This run uses the ASAP7 PDK with modified .lib files. The gates' delay, capacitance and power values were changed, so the results differ from those of the original ASAP7. The other PDK files (.lef, .gds, wire RC) are unchanged.

--- config.mk ---
export PLATFORM = asap7
export DESIGN_NAME = dmem_bridge
export DESIGN_NICKNAME = d
export VERILOG_FILES = /design/src/rtl/dmem_bridge.sv
export SDC_FILE = /design/constraint.sdc
export NUM_CORES = 1
export LEC_CHECK = 0
export BUFFER_PORTS_ARGS = -buffer_cell BUFx4_ASAP7_75t_R
export CAP_MARGIN = 10
export CORE_ASPECT_RATIO = 1.5
export CORE_MARGIN = 1.5
export CORE_UTILIZATION = 42
export CORNER = TC
export CTS_CLUSTER_SIZE = 10
export DETAILED_ROUTE_END_ITERATION = 10
export PLACE_DENSITY = 0.74
export SETUP_SLACK_MARGIN = 40.0
export SLEW_MARGIN = 20
export SYNTH_ARGS = -nofsm -noshare
export SYNTH_HDL_FRONTEND = slang
export SYNTH_SLANG_ARGS = --single-unit
export TC_NLDM_LIB_FILES = /design/modified/asap7sc7p5t_AO_RVT_TT_nldm_211120.lib /design/modified/asap7sc7p5t_INVBUF_RVT_TT_nldm_220122.lib /design/modified/asap7sc7p5t_OA_RVT_TT_nldm_211120.lib /design/modified/asap7sc7p5t_SIMPLE_RVT_TT_nldm_211120.lib /design/modified/asap7sc7p5t_SEQ_RVT_TT_nldm_220123.lib
--- constraint.sdc ---
# times in ps, capacitances in fF
create_clock -name clk -period 260 [get_ports clk]
set_input_delay 52 -clock clk [delete_from_list [all_inputs] [get_ports clk]]
set_output_delay 52 -clock clk [all_outputs]
set_load 5 [all_outputs]
--- src/rtl/dmem_bridge.sv ---
// Bridge from the datapath memory port to a handshaked, variable-latency data bus.
// Holds one load/store, stalls the CPU until the bus responds or the timeout expires.
module dmem_bridge #(
  parameter int TIMEOUT = 255
) (
  input  logic        clk,
  input  logic        reset,
  input  logic        cpu_req,
  input  logic        cpu_we,
  input  logic [31:0] cpu_addr,
  input  logic [31:0] cpu_wdata,
  input  logic [3:0]  cpu_be,
  output logic        cpu_stall,
  output logic [31:0] cpu_rdata,
  output logic        cpu_err,
  output logic        bus_valid,
  input  logic        bus_ready,
  output logic        bus_we,
  output logic [31:0] bus_addr,
  output logic [31:0] bus_wdata,
  output logic [3:0]  bus_be,
  input  logic        bus_rvalid,
  input  logic [31:0] bus_rdata,
  output logic [1:0]  dbg_state
);

  localparam int CW = $clog2(TIMEOUT + 1);

  typedef enum logic [1:0] {
    S_IDLE = 2'd0,
    S_REQ  = 2'd1,
    S_RESP = 2'd2,
    S_DONE = 2'd3
  } state_t;

  state_t          state, state_nx;
  logic [CW-1:0]   cnt;
  logic [16:0]     cnt_inc;
  logic            expired;
  logic [31:0]     addr_q;

  // Expiry is judged on the cycle that would bring the count to TIMEOUT,
  // so exactly TIMEOUT cycles are spent in REQ+RESP before the abort.
  assign cnt_inc = 17'(cnt) + 17'd1;
  assign expired = (cnt_inc == 17'(TIMEOUT));

  // Handshake: a request transfers on a cycle where bus_valid & bus_ready are
  // both high; bus fields hold steady until then. The response is the single
  // bus_rvalid strobe that arrives in a later cycle, for loads and stores alike.
  assign bus_valid = (state == S_REQ);
  assign bus_addr  = addr_q & 32'hFFFF_FFFC;
  assign dbg_state = state;
  assign cpu_stall = !reset && ((state == S_IDLE && cpu_req) ||
                                state == S_REQ || state == S_RESP);

  always_comb begin
    state_nx = state;
    case (state)
      S_IDLE: if (cpu_req) state_nx = S_REQ;
      S_REQ: begin
        if (expired)        state_nx = S_DONE;
        else if (bus_ready) state_nx = S_RESP;
      end
      S_RESP: begin
        if (expired || bus_rvalid) state_nx = S_DONE;
      end
      S_DONE: state_nx = S_IDLE;
      default: state_nx = S_IDLE;
    endcase
  end

  always_ff @(posedge clk) begin
    if (reset) begin
      state     <= S_IDLE;
      cnt       <= '0;
      bus_we    <= 1'b0;
      addr_q    <= 32'd0;
      bus_wdata <= 32'd0;
      bus_be    <= 4'd0;
      cpu_rdata <= 32'd0;
      cpu_err   <= 1'b0;
    end else begin
      state <= state_nx;
      case (state)
        S_IDLE: begin
          if (cpu_req) begin
            bus_we    <= cpu_we;
            addr_q    <= cpu_addr;
            bus_wdata <= cpu_wdata;
            bus_be    <= cpu_be;
            cnt       <= '0;
          end
        end
        S_REQ, S_RESP: begin
          cnt <= cnt_inc[CW-1:0];
          if (expired) begin
            cpu_err   <= 1'b1;
            cpu_rdata <= 32'd0;
          end else if (state == S_RESP && bus_rvalid) begin
            cpu_err <= 1'b0;
            if (!bus_we) cpu_rdata <= bus_rdata;
          end
        end
        S_DONE: cpu_err <= 1'b0;
        default: ;
      endcase
    end
  end

endmodule

--- asap7_excerpts/config.mk ---
# From asap7/config.mk (excerpt)
# The design's config.mk overrides what is set with ?=.
export DONT_USE_CELLS          = *x1p*_ASAP7* *xp*_ASAP7*
export DONT_USE_CELLS          += SDF* ICG*
export PLACE_DENSITY ?= 0.60
export MIN_ROUTING_LAYER       ?= M2
export MIN_CLK_ROUTING_LAYER   ?= M4
export MAX_ROUTING_LAYER       ?= M7
--- asap7_excerpts/tech.lef ---
# From asap7/lef/asap7_tech_1x_201209.lef (excerpt)
LAYER M2
  TYPE ROUTING ;
  DIRECTION HORIZONTAL ;
  WIDTH 0.018 ;
  PITCH 0.045 0.036 ;
END M2
LAYER M3
  TYPE ROUTING ;
  DIRECTION VERTICAL ;
  PITCH 0.036 ;
  WIDTH 0.018 ;
END M3
LAYER M4
  TYPE ROUTING ;
  DIRECTION HORIZONTAL ;
  PITCH 0.048 ;
  WIDTH 0.024 ;
END M4
LAYER M5
  TYPE ROUTING ;
  DIRECTION VERTICAL ;
  PITCH 0.048 ;
  WIDTH 0.024 ;
END M5
LAYER M6
  TYPE ROUTING ;
  DIRECTION HORIZONTAL ;
  PITCH 0.064 ;
  WIDTH 0.032 ;
END M6
LAYER M7
  TYPE ROUTING ;
  DIRECTION VERTICAL ;
  PITCH 0.064 ;
  WIDTH 0.032 ;
  TYPE ROUTING ;
  DIRECTION VERTICAL ;
END M7
# From asap7/lef/asap7sc7p5t_28_R_1x_220121a.lef (excerpt)
SITE asap7sc7p5t
  CLASS CORE ;
  SIZE 0.054 BY 0.270 ;
END asap7sc7p5t
--- asap7_excerpts/setRC.tcl ---
# From asap7/setRC.tcl (excerpt)
# Resistance in kohm and capacitance in fF, per um of wire. Final timing uses extracted values instead.
set_layer_rc -layer M2 -resistance 4.62311E-02 -capacitance 1.84542E-01
set_layer_rc -layer M3 -resistance 3.63251E-02 -capacitance 1.53955E-01
set_layer_rc -layer M4 -resistance 2.03083E-02 -capacitance 1.89434E-01
set_layer_rc -layer M5 -resistance 1.93005E-02 -capacitance 1.71593E-01
set_layer_rc -layer M6 -resistance 1.18619E-02 -capacitance 1.76146E-01
set_layer_rc -layer M7 -resistance 1.25311E-02 -capacitance 1.47030E-01
set_wire_rc -signal -resistance 3.23151E-02 -capacitance 1.73323E-01
set_wire_rc -clock -resistance 5.13971E-02 -capacitance 1.44549E-01
--- asap7_excerpts/modified/cells.lib ---
/* modified .lib (not the original values) */
/* Excerpt of the modified library that the flow read. Cells: for some kinds of gate, the type with
   the most instances after synthesis of the first run. Some cells of the worst setup path after
   synthesis of the first run are included. Some of that path's arcs have their delay table, with
   only the index points near the path's slews and loads. The other tables are samples, cut to their
   first index points. Units and nominal conditions, the same in each file, are given once. Other
   cells, attributes and tables are omitted. */
/* /design/modified/asap7sc7p5t_AO_RVT_TT_nldm_211120.lib (modified) */
library (asap7sc7p5t_AO_RVT_TT_nldm_211120) {
  delay_model : table_lookup;
  capacitive_load_unit (1,ff);
  leakage_power_unit : "1pW";
  time_unit : "1ps";
  voltage_unit : "1V";
  nom_voltage : 0.7;
  lu_table_template (delay_template_7x7_x1) {
    variable_1 : input_net_transition;
    variable_2 : total_output_net_capacitance;
  }
  power_lut_template (power_template_7x7_x1) {
    variable_1 : input_transition_time;
    variable_2 : total_output_net_capacitance;
  }
  cell (AO21x1_ASAP7_75t_R) {
    area : 0.08748;
    leakage_power () {
      value : 84.9331;
    }
    pin (Y) {
      direction : output;
      function : "(A1 * A2) + (B)";
      timing () {
        related_pin : "A1";
        timing_sense : positive_unate;
        timing_type : combinational;
        cell_rise (delay_template_7x7_x1) {
          index_1 ("5, 10, 20");
          index_2 ("0.72, 1.44, 2.88");
          values ( \
            "16.1554, 19.3262, 25.0881", \
            "17.2288, 20.3982, 26.1547", \
            "19.2007, 22.3734, 28.1416" \
          );
        }
      }
      internal_power () {
        related_pin : "B";
        when : "(!A1 * !A2)";
        rise_power (power_template_7x7_x1) {
          index_1 ("5, 10, 20");
          index_2 ("0.72, 1.44");
          values ( \
            "0.0929862, 0.0967159", \
            "0.089159, 0.092678", \
            "0.0854091, 0.0883749" \
          );
        }
      }
    }
    pin (A1) {
      direction : input;
      capacitance : 0.572706;
    }
    pin (A2) {
      direction : input;
      capacitance : 0.587121;
    }
    pin (B) {
      direction : input;
      capacitance : 0.587859;
    }
  }
}
/* /design/modified/asap7sc7p5t_INVBUF_RVT_TT_nldm_220122.lib (modified) */
library (asap7sc7p5t_INVBUF_RVT_TT_nldm_211120) {
  lu_table_template (delay_template_7x7_x1) {
    variable_1 : input_net_transition;
    variable_2 : total_output_net_capacitance;
  }
  cell (BUFx2_ASAP7_75t_R) {
    area : 0.0729;
    leakage_power () {
      value : 69.5773;
    }
    pin (Y) {
      direction : output;
      function : "A";
      timing () {
        related_pin : "A";
        timing_sense : positive_unate;
        timing_type : combinational;
        cell_rise (delay_template_7x7_x1) {
          index_1 ("20, 40");
          index_2 ("5.76, 11.52");
          values ( \
            "32.7965, 44.7615", \
            "38.6078, 50.624" \
          );
        }
        cell_fall (delay_template_7x7_x1) {
          index_1 ("5, 10");
          index_2 ("5.76, 11.52");
          values ( \
            "27.8517, 37.917", \
            "29.6276, 39.6935" \
          );
        }
      }
    }
    pin (A) {
      direction : input;
      capacitance : 0.550307;
    }
  }
  cell (BUFx3_ASAP7_75t_R) {
    area : 0.08748;
    pin (Y) {
      direction : output;
      function : "A";
      timing () {
        related_pin : "A";
        timing_sense : positive_unate;
        timing_type : combinational;
        cell_rise (delay_template_7x7_x1) {
          index_1 ("10, 20, 40");
          index_2 ("2.88, 5.76, 11.52");
          values ( \
            "20.2832, 24.6707, 32.8709", \
            "23.6814, 28.0394, 36.1516", \
            "29.1918, 33.6227, 41.8371" \
          );
        }
      }
    }
    pin (A) {
      direction : input;
      capacitance : 0.648478;
    }
  }
  cell (INVx1_ASAP7_75t_R) {
    area : 0.04374;
    leakage_power () {
      value : 25.5794;
    }
    pin (Y) {
      direction : output;
      function : "!A";
    }
    pin (A) {
      direction : input;
      capacitance : 0.619928;
    }
  }
  cell (INVx2_ASAP7_75t_R) {
    area : 0.05832;
    pin (Y) {
      direction : output;
      function : "!A";
      timing () {
        related_pin : "A";
        timing_sense : negative_unate;
        timing_type : combinational;
        cell_rise (delay_template_7x7_x1) {
          index_1 ("20, 40, 80");
          index_2 ("1.44, 2.88");
          values ( \
            "18.2667, 24.4517", \
            "24.5337, 33.1378", \
            "33.0411, 44.9503" \
          );
        }
      }
    }
    pin (A) {
      direction : input;
      capacitance : 1.19281;
    }
  }
}
/* /design/modified/asap7sc7p5t_OA_RVT_TT_nldm_211120.lib (modified) */
library (asap7sc7p5t_OA_RVT_TT_nldm_211120) {
  lu_table_template (delay_template_7x7_x1) {
    variable_1 : input_net_transition;
    variable_2 : total_output_net_capacitance;
  }
  power_lut_template (power_template_7x7_x1) {
    variable_1 : input_transition_time;
    variable_2 : total_output_net_capacitance;
  }
  cell (OA211x2_ASAP7_75t_R) {
    area : 0.11664;
    leakage_power () {
      value : 58.625;
    }
    pin (Y) {
      direction : output;
      function : "(A1 * B * C) + (A2 * B * C)";
      timing () {
        related_pin : "A1";
        timing_sense : positive_unate;
        timing_type : combinational;
        cell_rise (delay_template_7x7_x1) {
          index_1 ("5, 10");
          index_2 ("1.44, 2.88");
          values ( \
            "36.4689, 42.2727", \
            "38.4222, 44.2333" \
          );
        }
      }
      internal_power () {
        related_pin : "C";
        when : "(!A1 * A2 * B)";
        rise_power (power_template_7x7_x1) {
          index_1 ("5, 10, 20");
          index_2 ("1.44, 2.88, 5.76");
          values ( \
            "0.164206, 0.1696, 0.176491", \
            "0.162486, 0.168001, 0.175366", \
            "0.161261, 0.166353, 0.173275" \
          );
        }
      }
    }
    pin (A1) {
      direction : input;
      capacitance : 0.595472;
    }
    pin (A2) {
      direction : input;
      capacitance : 0.630628;
    }
    pin (B) {
      direction : input;
      capacitance : 0.480451;
    }
    pin (C) {
      direction : input;
      capacitance : 0.493434;
    }
  }
}
/* /design/modified/asap7sc7p5t_SIMPLE_RVT_TT_nldm_211120.lib (modified) */
library (asap7sc7p5t_SIMPLE_RVT_TT_nldm_211120) {
  lu_table_template (delay_template_7x7_x1) {
    variable_1 : input_net_transition;
    variable_2 : total_output_net_capacitance;
  }
  cell (AND2x2_ASAP7_75t_R) {
    area : 0.08748;
    leakage_power () {
      value : 92.8673;
    }
    pin (Y) {
      direction : output;
      function : "(A * B)";
      timing () {
        related_pin : "A";
        timing_sense : positive_unate;
        timing_type : combinational;
        cell_rise (delay_template_7x7_x1) {
          index_1 ("10, 20, 40, 80");
          index_2 ("2.88, 5.76");
          values ( \
            "35.6999, 44.9132", \
            "39.0943, 48.2841", \
            "44.7781, 54.1058", \
            "53.0465, 62.4484" \
          );
        }
      }
    }
    pin (A) {
      direction : input;
      capacitance : 0.575158;
    }
    pin (B) {
      direction : input;
      capacitance : 0.626323;
    }
  }
  cell (NAND2x1_ASAP7_75t_R) {
    area : 0.08748;
    leakage_power () {
      value : 62.0401;
    }
    pin (Y) {
      direction : output;
      function : "(!A) + (!B)";
      timing () {
        related_pin : "A";
        timing_sense : negative_unate;
        timing_type : combinational;
        cell_rise (delay_template_7x7_x1) {
          index_1 ("5, 10");
          index_2 ("0.72, 1.44, 2.88");
          values ( \
            "9.75447, 12.5408, 17.9754", \
            "11.3669, 14.2448, 19.6612" \
          );
        }
      }
    }
    pin (A) {
      direction : input;
      capacitance : 1.00999;
    }
    pin (B) {
      direction : input;
      capacitance : 1.01014;
    }
  }
  cell (NOR3x2_ASAP7_75t_R) {
    area : 0.2916;
    leakage_power () {
      value : 103.055;
    }
    pin (Y) {
      direction : output;
      function : "(!A * !B * !C)";
      timing () {
        related_pin : "A";
        timing_sense : negative_unate;
        timing_type : combinational;
        cell_rise (delay_template_7x7_x1) {
          index_1 ("5, 10");
          index_2 ("1.44, 2.88, 5.76");
          values ( \
            "11.0846, 14.6452, 21.5181", \
            "12.6673, 16.2091, 23.2545" \
          );
        }
      }
    }
    pin (A) {
      direction : input;
      capacitance : 3.22205;
    }
    pin (B) {
      direction : input;
      capacitance : 3.15101;
    }
    pin (C) {
      direction : input;
      capacitance : 2.90676;
    }
  }
  cell (OR2x2_ASAP7_75t_R) {
    area : 0.08748;
    leakage_power () {
      value : 75.093;
    }
    pin (Y) {
      direction : output;
      function : "(A) + (B)";
      timing () {
        related_pin : "A";
        timing_sense : positive_unate;
        timing_type : combinational;
        cell_rise (delay_template_7x7_x1) {
          index_1 ("5, 10");
          index_2 ("1.44, 2.88");
          values ( \
            "20.746, 24.5289", \
            "22.7241, 26.5249" \
          );
        }
      }
    }
    pin (A) {
      direction : input;
      capacitance : 0.440844;
    }
    pin (B) {
      direction : input;
      capacitance : 0.453065;
    }
  }
  cell (TIELOx1_ASAP7_75t_R) {
    area : 0.04374;
    leakage_power () {
      value : 0.993354;
    }
    pin (L) {
      direction : output;
      function : "0";
    }
  }
  cell (XNOR2x2_ASAP7_75t_R) {
    area : 0.16038;
    leakage_power () {
      value : 130.095;
    }
    pin (Y) {
      direction : output;
      function : "(A * B) + (!A * !B)";
      timing () {
        related_pin : "A";
        timing_sense : positive_unate;
        timing_type : combinational;
        when : "B";
        cell_rise (delay_template_7x7_x1) {
          index_1 ("5, 10");
          index_2 ("1.44, 2.88, 5.76");
          values ( \
            "26.1426, 30.5545, 38.1312", \
            "27.521, 31.9323, 39.5105" \
          );
        }
      }
    }
    pin (A) {
      direction : input;
      capacitance : 0.836483;
    }
    pin (B) {
      direction : input;
      capacitance : 0.808699;
    }
  }
}
/* /design/modified/asap7sc7p5t_SEQ_RVT_TT_nldm_220123.lib (modified) */
library (asap7sc7p5t_SEQ_RVT_TT_nldm_220123) {
  lu_table_template (delay_template_7x7) {
    variable_1 : input_net_transition;
    variable_2 : total_output_net_capacitance;
  }
  power_lut_template (passive_power_template_7x1) {
    variable_1 : input_transition_time;
  }
  cell (DFFHQNx1_ASAP7_75t_R) {
    area : 0.2916;
    leakage_power () {
      value : 105.679;
    }
    pin (QN) {
      direction : output;
      function : "IQN";
      timing () {
        related_pin : "CLK";
        timing_sense : non_unate;
        timing_type : rising_edge;
        cell_rise (delay_template_7x7) {
          index_1 ("5, 10");
          index_2 ("0.72, 1.44");
          values ( \
            "45.0102, 49.6882", \
            "46.6668, 51.3501" \
          );
        }
      }
    }
    pin (CLK) {
      direction : input;
      capacitance : 0.384536;
      internal_power () {
        when : "(!D * !QN)";
        fall_power (passive_power_template_7x1) {
          index_1 ("5, 10");
          values ( \
            "0.745988, 0.741527" \
          );
        }
      }
    }
    pin (D) {
      direction : input;
      capacitance : 0.452646;
    }
    ff (IQN,IQNN) {
      clocked_on : "CLK";
      next_state : "!D";
    }
  }
}
# results with the modified .lib
# After elaboration in Yosys (flattened, before gate mapping)
# Index checks and enable logic that the tools add are counted.
[word_totals] reg_bits=112 wordCells=48
[op_classes] addsub=1 n_reduce_logical=17 eq_ne=9 n_mux=13
[op_table] operator="$mux W32" n=3
[op_table] operator="$pmux W8 S2" n=1
[op_table] operator="$add A8 B1 Y9 const B" n=1
[op_table] operator="$eq A9 B8 Y1 const B" n=1
[op_table] operator="$mux W2" n=4
[op_table] operator="$mux W8" n=1
[op_table] operator="$pmux W2 S4" n=1
[op_table] operator="$reduce_and A2 Y1" n=3
[op_table] operator="$reduce_and A3 Y1" n=2
[op_table] operator="$reduce_bool A2 Y1" n=3
[op_table] operator="$eq A2 B2 Y1 const B" n=2
[op_table] operator="$ne A2 B1 Y1 const B" n=2
[op_table] operator="$logic_and A1 B1 Y1" n=3
[op_table] operator="$logic_or A1 B1 Y1" n=3
[op_table] operator="$ne A3 B1 Y1 const B" n=1
[op_table] operator="$ne A3 B3 Y1 const B" n=1
[op_table] operator="$eq A2 B1 Y1 const B" n=1
[op_table] operator="$logic_not A2 Y1" n=1
[op_table] operator="$mux W1" n=2
[op_table] operator="$ne A2 B2 Y1 const B" n=1
[op_table] operator="$pmux W1 S2" n=1
[op_table] operator="$reduce_or A2 Y1" n=1
[op_table] operator="$logic_not A1 Y1" n=1

# Longest topological paths before layout
# Gate-level depths: netlist of the first run.
[logic_depth] ltp_word=5 depth_mapped=6

# Worst setup path after synthesis of the first run
# Ideal clock, no wire load.
[synth_path] path_type="input to output" start="input reset" end="output cpu_stall" t_arrival_ps=229.4 path_slack_ps=-21.4 n_path_buf=3 required_ps=208.0 stages=5 cell_sequence="BUFx2 -> INVx2 -> BUFx3 -> BUFx2 -> AND2x2"
[synth_between] elab_chain_len=2
[synth_rtl] item="from (decl)" line="7" rtl="input logic reset,"
[synth_rtl] item="$logic_not A1 Y1" line="53" rtl="assign cpu_stall = !reset && ((state == S_IDLE && cpu_req) ||"
[synth_rtl] item="$logic_and A1 B1 Y1" line="53"
[synth_rtl] item="to (decl)" line="13" rtl="output logic cpu_stall,"
# Every way passes these cells.

# Final worst setup path of the first run
[layout_path] start="register state[0] (netlist: dbg_state[0])" end="output cpu_stall"
[layout_between] elab_chain_len=5
[layout_rtl] item="from (decl)" line="36" rtl="state_t state, state_nx;"
[layout_rtl] item="from (signal assigned)" line="83" rtl="state <= state_nx;"
[layout_rtl] item="$logic_not A2 Y1" line="53"
[layout_rtl] item="$logic_and A1 B1 Y1" line="53"
[layout_rtl] item="$logic_or A1 B1 Y1" line="53"
[layout_rtl] item="$logic_or A1 B1 Y1 (*)" line="54" rtl="state == S_REQ || state == S_RESP);"
[layout_rtl] item="$logic_and A1 B1 Y1 (*)" line="53"
# Mark *: on every way between the ends. The rest lies on a longest branch, timed or not.

# The excerpt's cells in the synthesized netlist of the first run
[synth_cell_usage] cell="DFFHQNx1" n=110 area_um2=32.076
[synth_cell_usage] cell="INVx1" n=108 area_um2=4.724
[synth_cell_usage] cell="AO21x1" n=71 area_um2=6.211
[synth_cell_usage] cell="OA211x2" n=68 area_um2=7.932
[synth_cell_usage] cell="BUFx2" n=27 area_um2=1.968
[synth_cell_usage] cell="BUFx3" n=10 area_um2=0.875
[synth_cell_usage] cell="OR2x2" n=5 area_um2=0.437
[synth_cell_usage] cell="AND2x2" n=4 area_um2=0.350
[synth_cell_usage] cell="NAND2x1" n=4 area_um2=0.350
[synth_cell_usage] cell="INVx2" n=3 area_um2=0.175
[synth_cell_usage] cell="NOR3x2" n=2 area_um2=0.583
[synth_cell_usage] cell="XNOR2x2" n=1 area_um2=0.160
[synth_cell_usage] cell="TIELOx1" n=1 area_um2=0.044
[synth_cell_usage] cell="types not in the excerpt (22)" n=71 area_um2=9.244
[synth_cell_usage] cell="total" n=485 area_um2=65.129

# Slew, load and delay along the worst setup path after synthesis of the first run
# Ideal clock, no wire load.
[synth_launch] path_type="input to output" port_arrival_ps=52.0
[synth_path_arcs] cell="BUFx2" pins="A->Y" edge_in_out="fall->fall" input_transition_ps=0.0 load_fF=11.27 arc_delay_ps=35.7 out_arrival_ps=87.7
[synth_path_arcs] cell="INVx2" pins="A->Y" edge_in_out="fall->rise" input_transition_ps=43.3 load_fF=1.77 arc_delay_ps=27.3 out_arrival_ps=115.0
[synth_path_arcs] cell="BUFx3" pins="A->Y" edge_in_out="rise->rise" input_transition_ps=30.8 load_fF=6.12 arc_delay_ps=31.6 out_arrival_ps=146.6
[synth_path_arcs] cell="BUFx2" pins="A->Y" edge_in_out="rise->rise" input_transition_ps=23.3 load_fF=5.85 arc_delay_ps=33.9 out_arrival_ps=180.5
[synth_path_arcs] cell="AND2x2" pins="A->Y" edge_in_out="rise->rise" input_transition_ps=30.6 load_fF=5.00 arc_delay_ps=48.9 out_arrival_ps=229.4
[synth_path_end] t_arrival_ps=229.4 required_ps=208.0 path_slack_ps=-21.4

# results with the modified .lib
==> impl_metrics.csv, run 1 <==
group,metric,value,unit
sta,holdWs,6.310,ps
worst_setup_path,worst_setup_path_end_kind,"output port",
final_layout,seqCellArea,32.09,um2
sta,clock_skew,6.239,ps
pwr,netSwitchingFraction,27.39,%
worst_setup_path,path_depth,5,
global_routing,use_m4,5.469,%
drt,dr.pass1.iters,3,
worst_setup_path,cp.arrival,263,ps
clock_network,cts.sink_count,110,
pwr,ir_worst_vdd,5.723,mV
pwr,p_seq_share,41.5,%
placement,port_buffers,207,
die,die_x,13.17,um
sta,final.setup.worst_slack,-55.03,ps
clock_network,cts_max_level,3,
synth,synth_top_area_share,49.25,%
run_status,violations,"negative setup slack",
clock_network,cts_buffer_depth,2,
placement,dpl.hpwl,1.351,mm
drt,route.vias.total,5769,
die,io_pins,212,
worst_setup_path,worstReg2RegStart,"dbg_state[0]",
pwr,pwr-share-clk,12.9,%
clock_network,clkLatencyLatePin,70,ps
min_path,hold_path.class,"in2reg",
synth,avgSynthCellArea,0.1343,um2
synth,synth.distinct_cells,35,
worst_setup_path,worst-path-buf-inv,2,
global_routing,grt_pass1_vias,5497,
worst_setup_path,critical-path-slowest-cell,"DFFHQNx1",
worst_setup_path,crit_start,"dbg_state[0]",
pwr,intPower,1400,uW
drt,drt-total-wl,2.094,mm
global_routing,grt.m3_usage,19.86,%
synth,dominantRegCellSynth,"DFFHQNx1",
placement,placed_cell_area,89.64,um2
die,start_util,42.43,%
synth,synthArstFlopShare,0,%
die,die_y,18.25,um
final_layout,fillCellCount,633,
worst_setup_path,crit_fanout,3,
worst_setup_path,criticalPathCategory,"reg2out",
die,core_area,153.5,um2
pwr,leakagePower,0.06602,uW
synth,synth_seq_cells,110,
synth,yosysTopAreaCell,"DFFHQNx1",
global_routing,grtUsagem2,18.15,%
final_layout,diodes,0,
worst_setup_path,rr_worst_depth,8,
sta,maxSlewHeadroom,59.20,%
sta,rsz0062_at_grt,"true",
worst_setup_path,crit_required,208,ps
synth,synth_area,65.13,um2
final_layout,fin_cells,907,
clock_network,cts_tree,"built",
sta,fin_crit,315.0,ps
drt,wl_per_cell,2.309,um
global_routing,grt_remaining_overflow,0,
sta,worst_pin_slew,130.6,ps
drt,first_iter_violations,94,
global_routing,busiest_layer,"M3",
synth,synth_common_cells,"DFFHQNx1 (110), INVx1 (108), AO21x1 (71)",
sta,maxSlewViolCount,0,
clock_network,path_clk_slew,33,ps
synth,ys_seq_area_share,49.25,%
sta,hold_viol_final,0,
final_layout,multi_input_area,24.95,um2
pwr,p_comb_share,45.6,%
sta,layout_worst_path_cycle_share,121.2,%
global_routing,grt_pass1_wl,3.018,mm
clock_network,cts_buffers,9,
clock_network,root_buffer,"BUFx4",
synth,synth.area.top_cells,"DFFHQNx1 (49%), OA211x2 (12%), AO21x1 (9.5%)",
placement,dp.cells,792,
drt,ant_nets,0,
drt,via_per_inst,6.361,
worst_setup_path,reg2reg_setup_slack,-32,ps
worst_setup_path,cp_top_family,"simple AND/OR/NAND/NOR gates",
worst_setup_path,cp-endpoint,"cpu_stall",
worst_setup_path,worst_path_largest_cell_delay,59,ps
die,row_count,56,
global_routing,grt_usage,9.779,%
synth,ys_warn_count,1,
worst_setup_path,timing.rr.end,"cpu_rdata[9]",
clock_network,hold_buffers,0,
placement,routabilityCongestion,0.5543,
die,die_area,240.3,um2
synth,synthCells,485,
final_layout,drive_gt1_share,72.96,%
run,max_cap_violations,0,
pwr,power.switching,528.1,uW
final_layout,areaGrowthSynthToFinish,67.56,%
sta,finalSetupViolCount,113,
sta,max_freq,3.174,GHz
synth,yosysMostFrequentCell,"DFFHQNx1",
pwr,power_density,17670,mW/mm2
drt,drc,0,
global_routing,grt_max_degree,64,
final_layout,final_nets,897,
worst_setup_path,cp_cell_sequence,"BUFx6f -> OR2x2 -> OA21x2 -> AND2x4 -> BUFx6f",
worst_setup_path,cp-start-kind,"flip-flop",
final_layout,postLayoutCellArea,109.1,um2
worst_setup_path,crit_path_frequent_cell,"BUFx6f",
run_status,status,"finished, violations left",
-- layout by cell type, fill, tap and decap left out, types with 2 or more instances in the layout --
cell type  instances
TIELOx1            2
NAND2x2            3
NOR3x2             2
OA21x2             6
AND2x2             2
BUFx3             87
AO22x1             2
BUFx16f            3
AND3x1             2
AND2x4             3
INVx1              7
OR3x1              5
BUFx4            112
OR4x1              2
INVx2            103
BUFx6f           132
OR2x2              5
BUFx12f            7
DFFHQNx1         109
AO22x2            30
OAI21x1            2
INVx3              5
OR5x1              2
OA211x2           68
NAND2x1            2
AOI21x1            5
AO21x1            71
-- routing by layer --
layer	up-vias	routed length, um
M7	-	0
M6	0	0
M5	0	122
M4	108	247
M3	410	1035
M2	3021	688
M1	2230	-
-- layout make-up --
cell class	count	area share, %
Tap cell	112	2.993
Multi-Input combinational cell	222	22.86
Tie cell	2	0.08016
Sequential cell	110	29.41
Timing Repair Buffer	335	37.50
Clock buffer	9	0.8417
Clock inverter	6	0.4542
Inverter	111	5.865
-- power by group through the flow --
stage          Combinational (uW)  Sequential [uW]  Clock, uW
6_report                      879              801        248
5_1_grt                       903              803        263
4_1_cts                       836              801        249
3_5_place_dp                  597              818          0
3_3_place_gp                  592              817          0
2_1_floorplan                 409              815          0
-- state kept, by name, indices dropped and copies added (netlist names) --
register / flops
addr_q: 30
bus_be: 4
bus_wdata: 32
bus_we: 1
cnt: 8
cpu_err: 1
cpu_rdata: 32
dbg_state: 2
-- repair_timing --
| action | CTS | global route |
|---|---|---|
| gates cloned | 16 | 0 |
| endpoints found under the setup margin | 214 | 214 |
| setup buffers | 46 | 38 |
| pin swaps | 13 | 10 |
| resized for setup | 361 | 7 |
-- per-stage QoR --
step	total power, uW	setup TNS (ps)	setup WS, ps	utilization, %
after floorplan	1223	-123.6	-3.934	-
after global placement	1409	-108.2	-4.214	58.40
after detailed placement	1415	-366.6	-7.380	58.40
after CTS	1885	-1502	-57.49	68.69
after global routing	1969	-2914	-64.22	71.10
final	1928	-2069	-55.03	71.10
-- cells by family after synthesis --
logic type / count (synthesis) / synth area share, %
compound gates: 186 / 31.65
xor+xnor: 2 / 0.4925
flops: 110 / 49.25
buf+inv: 152 / 12.74
simple gates: 34 / 5.798
other cells: 1 / 0.06716
-- how the worst min path moves through the flow --
stage / start / to / slack (ps) / cells after the start
2_1_floorplan: bus_rdata[24] / cpu_rdata[24] / 60 / 1
3_3_place_gp: cnt[7] / cnt[7] / 66 / 2
3_5_place_dp: cnt[7] / cnt[7] / 67 / 2
4_1_cts: bus_rdata[26] / cpu_rdata[26] / 6 / 2
5_1_grt: bus_rdata[26] / cpu_rdata[26] / 0.6 / 2
6_report: bus_rdata[19] / cpu_rdata[19] / 6 / 2
Note: power is estimated with default switching activity, not from simulation.
==> run 2: changes to the inputs <==
clock period = 270 ps   (was 260 ps; I/O delays follow)
# results with the modified .lib
==> run 2 against run 1 <==
  * Total power decreased by 5.5%
  * The run still ends with negative setup slack unresolved
  * Largest cell class unchanged
  * Via count down 2.6%
  * First-iteration DRC count up 7.4%
  * Flip-flop and latch count is the same
  * Final area shrank 2.6%
  * Global-route usage is 0.74 points lower
  * Clock power increased by 2%
==> impl_metrics.csv, run 2 (synthesis gave the netlist of run 1 again) <==
group,metric,value,unit
worst_setup_path,cp.arrival,256,ps
final_layout,layout_commonest_cell,"BUFx4",
placement,place_ws,-6.658,ps
clock_network,cts.sink_count,110,
final_layout,reg_top3,"bus_wdata x32, cpu_rdata x32, addr_q x30",
min_path,hold_path.class,"in2reg",
sta,clock_skew,4.390,ps
final_layout,fillCellCount,713,
global_routing,grt_pass1_wl,2.821,mm
worst_setup_path,worst_setup_path_end_kind,"output port",
sta,maxSlewViolCount,0,
clock_network,cts_buffer_depth,2,
sta,final.setup.worst_slack,-39.70,ps
final_layout,areaGrowthSynthToFinish,63.13,%
run,max_cap_violations,0,
placement,port_buffers,207,
pwr,power_density,17150,mW/mm2
pwr,ir_worst_vdd,5.944,mV
pwr,leakagePower,0.06291,uW
drt,route.vias.total,5617,
clock_network,cts_buffers,9,
global_routing,grt_max_degree,55,
drt,ant_nets,0,
worst_setup_path,crit_fanout,3,
global_routing,grt_usage,9.036,%
final_layout,diodes,0,
run_status,status,"finished, violations left",
global_routing,grt_pass1_vias,5356,
die,die_y,18.25,um
worst_setup_path,crit_required,216,ps
die,io_pins,212,
global_routing,grt_remaining_overflow,0,
sta,hold_viol_final,0,
worst_setup_path,crit_path_frequent_cell,"BUFx6f",
drt,wl_per_cell,2.211,um
drt,drc,0,
final_layout,fin_util,69.22,%
sta,rsz0062_at_grt,"true",
worst_setup_path,critical-path-slowest-cell,"DFFHQNx1",
die,die_x,13.17,um
clock_network,hold_buffers,0,
worst_setup_path,worst_path_largest_cell_delay,55,ps
final_layout,final_nets,871,
sta,finalSetupViolCount,107,
run_status,violations,"negative setup slack",
drt,drt-total-wl,1.948,mm
drt,via_per_inst,6.376,
sta,max_freq,3.229,GHz
clock_network,cts_tree,"built",
sta,layout_worst_path_cycle_share,114.7,%
worst_setup_path,cp-start-kind,"flip-flop",
worst_setup_path,cp_cell_sequence,"BUFx6f -> OR2x2 -> OA21x2 -> AND2x4 -> BUFx6f",
placement,dpl.hpwl,1.326,mm
die,start_util,42.43,%
die,row_count,56,
placement,routabilityCongestion,0.5492,
drt,dr.pass1.iters,4,
final_layout,final_cell_mix,"BUFx4 (112), DFFHQNx1 (109), BUFx6f (109)",
sta,maxSlewHeadroom,51.27,%
final_layout,drive_gt1_share,71.78,%
worst_setup_path,criticalPathCategory,"reg2out",
die,die_area,240.3,um2
clock_network,clkLatencyLatePin,68,ps
sta,worst_pin_slew,155.9,ps
die,core_area,153.5,um2
clock_network,root_buffer,"BUFx4",
drt,first_iter_violations,101,
sta,fin_crit,309.7,ps
clock_network,path_clk_slew,32,ps
clock_network,cts_max_level,3,
[run 2: cell type report]
class | count | area [um2] | area share (%)
tap | 112 | 3.266 | 3.074
clock buffer | 10 | 1.094 | 1.029
tie | 2 | 0.08748 | 0.08234
sequential | 110 | 32.09 | 30.20
timing repair buffer | 309 | 37.78 | 35.56
clock inverter | 5 | 0.6415 | 0.6038
multi-input combinational | 222 | 24.83 | 23.37
inverter | 111 | 6.459 | 6.079
[run 2: worst paths after layout]
| path | startpoint | to | slack [ps] | depth (start not counted) |
|---|---|---|---|---|
| setup / recovery | dbg_state[0] | cpu_stall | -40 | 5 |
| hold / removal | bus_rdata[23] | cpu_rdata[23] | 9 | 2 |
| setup reg to reg | dbg_state[1] | cpu_rdata[14] | -35 | 6 |
| hold reg to reg | cnt[7] | cnt[7] | 69 | 2 |
[run 2: power by group]
| group | switching, uW | leakage, uW | internal, uW |
|---|---|---|---|
| Clock | 145 | 0.000920 | 107 |
| Combinational | 321 | 0.0506 | 478 |
| Sequential | 30.4 | 0.0113 | 741 |
[run 2: per-stage QoR]
stage          hold slack [ps]  instances  area [um2]  setup TNS (ps)  power (uW)
2_1_floorplan            61.89        486       65.76               0        1163
3_3_place_gp             66.58        786       88.70          -42.91        1343
3_5_place_dp             68.64        786       88.70          -176.0        1349
4_1_cts                  8.178        851       99.99           -2404        1721
5_1_grt                  4.709        881       106.2           -3446        1863
6_report                 9.475        881       106.2           -2577        1822
[run 2: repair_timing]
item / CTS / global route
setup endpoints to repair: 214 / 209
pin swaps: 12 / 11
gates cloned: 8 / 5
gates resized for setup: 232 / 121
hold endpoints to repair: 0 / 0
setup buffers: 42 / 25
[run 2: routing by layer]
| layer | part of all wire [%] | track usage, % | wire length (um) | vias to the layer above |
|---|---|---|---|---|
| M7 | 0 | 0 | 0 | - |
| M6 | 0 | 0 | 0 | 0 |
| M5 | 7.9 | 5.166 | 153 | 0 |
| M4 | 8.8 | 3.366 | 171 | 137 |
| M3 | 51 | 19.03 | 998 | 378 |
| M2 | 32 | 16.51 | 623 | 2925 |
| M1 | - | - | - | 2177 |
[run 2: worst max-delay path, delay by kind of cell (launching register included)]
family / cells / cell delay [ps]
AO/OA/AOI/OAI: 1 / 30
buffers and inverters: 2 / 44
flip-flops: 1 / 55
AND/OR/NAND/NOR: 2 / 59
==> run 3: changes to the inputs <==
CORE_MARGIN = unset   (was 1.5)
HOLD_SLACK_MARGIN = 6.0   (was unset)
# results with the modified .lib
==> run 3 against run 2 <==
  * The flow still finishes with violations (negative setup slack)
  * Global-route usage is 1.2 points higher
  * Final area rose by 2.0%
  * Critical path depth did not move
  * Utilization increased by 1.8 points
  * Clock skew about the same
  * Clock power barely moved
  * Combinational power grew 2%
  * Flip-flop and latch count stayed put
==> impl_metrics.csv, run 3 (synthesis gave the netlist of run 1 again) <==
group,metric,value,unit
run_status,status,"finished, violations left",
run_status,violations,"negative setup slack",
worst_setup_path,crit_path_frequent_cell,"BUFx6f",
final_layout,fin_util,71.01,%
clock_network,clkLatencyLatePin,68,ps
run,max_cap_violations,0,
sta,setup_tns,-533.3,ps
final_layout,fillCellCount,658,
sta,maxSlewViolCount,0,
worst_setup_path,cp.arrival,268,ps
drt,ant_nets,0,
drt,drt-total-wl,1.938,mm
placement,routabilityCongestion,0.5474,
global_routing,grt_remaining_overflow,0,
sta,finalSetupViolCount,37,
sta,maxSlewHeadroom,63.58,%
clock_network,cts_tree,"built",
worst_setup_path,cp_cell_sequence,"BUFx6f -> OR2x2 -> OA21x2 -> AND2x4 -> BUFx6f",
pwr,power,1843,uW
die,core_area,152.7,um2
worst_setup_path,worst-path-buf-inv,2,
die,start_util,42.66,%
drt,drc,0,
placement,placed_cell_area,88.44,um2
final_layout,diodes,0,
sta,layout_worst_path_cycle_share,119.2,%
min_path,hold_path.class,"in2reg",
worst_setup_path,crit_fanout,4,
final_layout,final_nets,888,
drt,route.vias.total,5804,
global_routing,grt_pass1_wl,2.782,mm
sta,clock_skew,4.394,ps
global_routing,grt_usage,10.27,%
pwr,leakagePower,0.06483,uW
die,die_area,209.9,um2
sta,hold_viol_final,0,
sta,max_freq,3.108,GHz
worst_setup_path,criticalPathCategory,"reg2out",
worst_setup_path,critical-path-slowest-cell,"DFFHQNx1",
clock_network,cts_max_level,3,
die,die_y,17.25,um
pwr,ir_worst_vdd,7.542,mV
placement,dpl.hpwl,1.211,mm
worst_setup_path,worst_setup_path_end_kind,"output port",
clock_network,cts.sink_count,110,
clock_network,root_buffer,"BUFx4",
final_layout,reg_top3,"bus_wdata x32, cpu_rdata x32, addr_q x30",
worst_setup_path,worst_path_largest_cell_delay,60,ps
sta,worst_pin_slew,116.5,ps
die,io_pins,212,
die,row_count,56,
clock_network,cts_buffer_depth,2,
final_layout,drive_gt1_share,72.43,%
drt,dr.pass1.iters,4,
worst_setup_path,crit_required,216,ps
final_layout,final_cell_mix,"BUFx6f (124), BUFx4 (113), DFFHQNx1 (110)",
placement,port_buffers,207,
global_routing,grt_pass1_vias,5606,
sta,fin_crit,321.8,ps
pwr,power_density,17000,mW/mm2
sta,final.setup.worst_slack,-51.79,ps
final_layout,postLayoutCellArea,108.4,um2
sta,rsz0062_at_grt,"true",
clock_network,path_clk_slew,31,ps
clock_network,cts_buffers,9,
drt,wl_per_cell,2.156,um
die,die_x,12.17,um
placement,place_ws,1.134,ps
final_layout,layout_commonest_cell,"BUFx6f",
global_routing,grt_max_degree,68,
final_layout,areaGrowthSynthToFinish,66.47,%
drt,first_iter_violations,93,
worst_setup_path,cp_top_family,"simple AND/OR/NAND/NOR gates",
drt,via_per_inst,6.456,
worst_setup_path,cp-start-kind,"flip-flop",
run 3: cell types whose count changed in the layout (fill, tap and decap cells not counted), sizes merged:
cell and delta:
INV +1, BUF +17
run 3: report_power, final:
group / total, uW / internal, uW / leakage (uW) / switching [uW]
combinational: 818 / 492 / 0.0526 / 326
clock: 255 / 101 / 0.000939 / 154
sequential: 771 / 740 / 0.0113 / 30.5
total: 1840 / 1330 / 0.0648 / 510
run 3: final timing paths:
path / startpoint / to / slack (ps) / cells past startpoint
min reg2reg: cnt[7] / cnt[7] / 68 / 2
max reg2reg: dbg_state[0] / cpu_rdata[2] / -16 / 7
max: dbg_state[0] / cpu_stall / -52 / 5
min: bus_rdata[23] / cpu_rdata[23] / 11 / 2
run 3: worst reg2reg max path, delay by kind of cell (launching register included):
kind,cells,stage delay [ps]
AOI/OAI and AO/OA,1,24
and+or+nand+nor,2,98
buffers and inverters,4,92
DFF,1,61
run 3: through the flow:
| stage | std cells | hold WS [ps] |
|---|---|---|
| 6_report | 899 | 10.62 |
| 5_1_grt | 899 | 5.827 |
| 4_1_cts | 856 | 8.485 |
| 3_5_place_dp | 783 | 67.39 |
| 3_3_place_gp | 783 | 66.38 |
| 2_1_floorplan | 486 | 61.89 |
run 3: routing by layer:
metal  GRT usage [%]  vias up  wire [um]
M7                 0        -          0
M5             6.258        0        160
M4             3.035      147        152
M1                 -     2213          -
M3             21.11      394        989
M6                 0        0          0
M2             19.90     3050        636
run 3: repair_timing:
item | in CTS | in global routing
endpoints found under the setup margin | 212 | 213
cloned | 17 | 3
setup buffers | 40 | 20
resized for setup | 268 | 113
hold buffers | 0 | 20
pin swaps | 17 | 6
hold endpoints to repair | 0 | 20
run 3: area by class of cell:
cell class	count	area, um2	share of cell area (%)
clock inverter	6	0.8019	0.7396
sequential	110	32.08	29.59
inverter	111	6.444	5.944
tie	2	0.08748	0.08069
clock buffer	10	0.9914	0.9145
timing repair buffer	326	39.89	36.79
tap	112	3.266	3.012
multi-input combinational	222	24.86	22.93
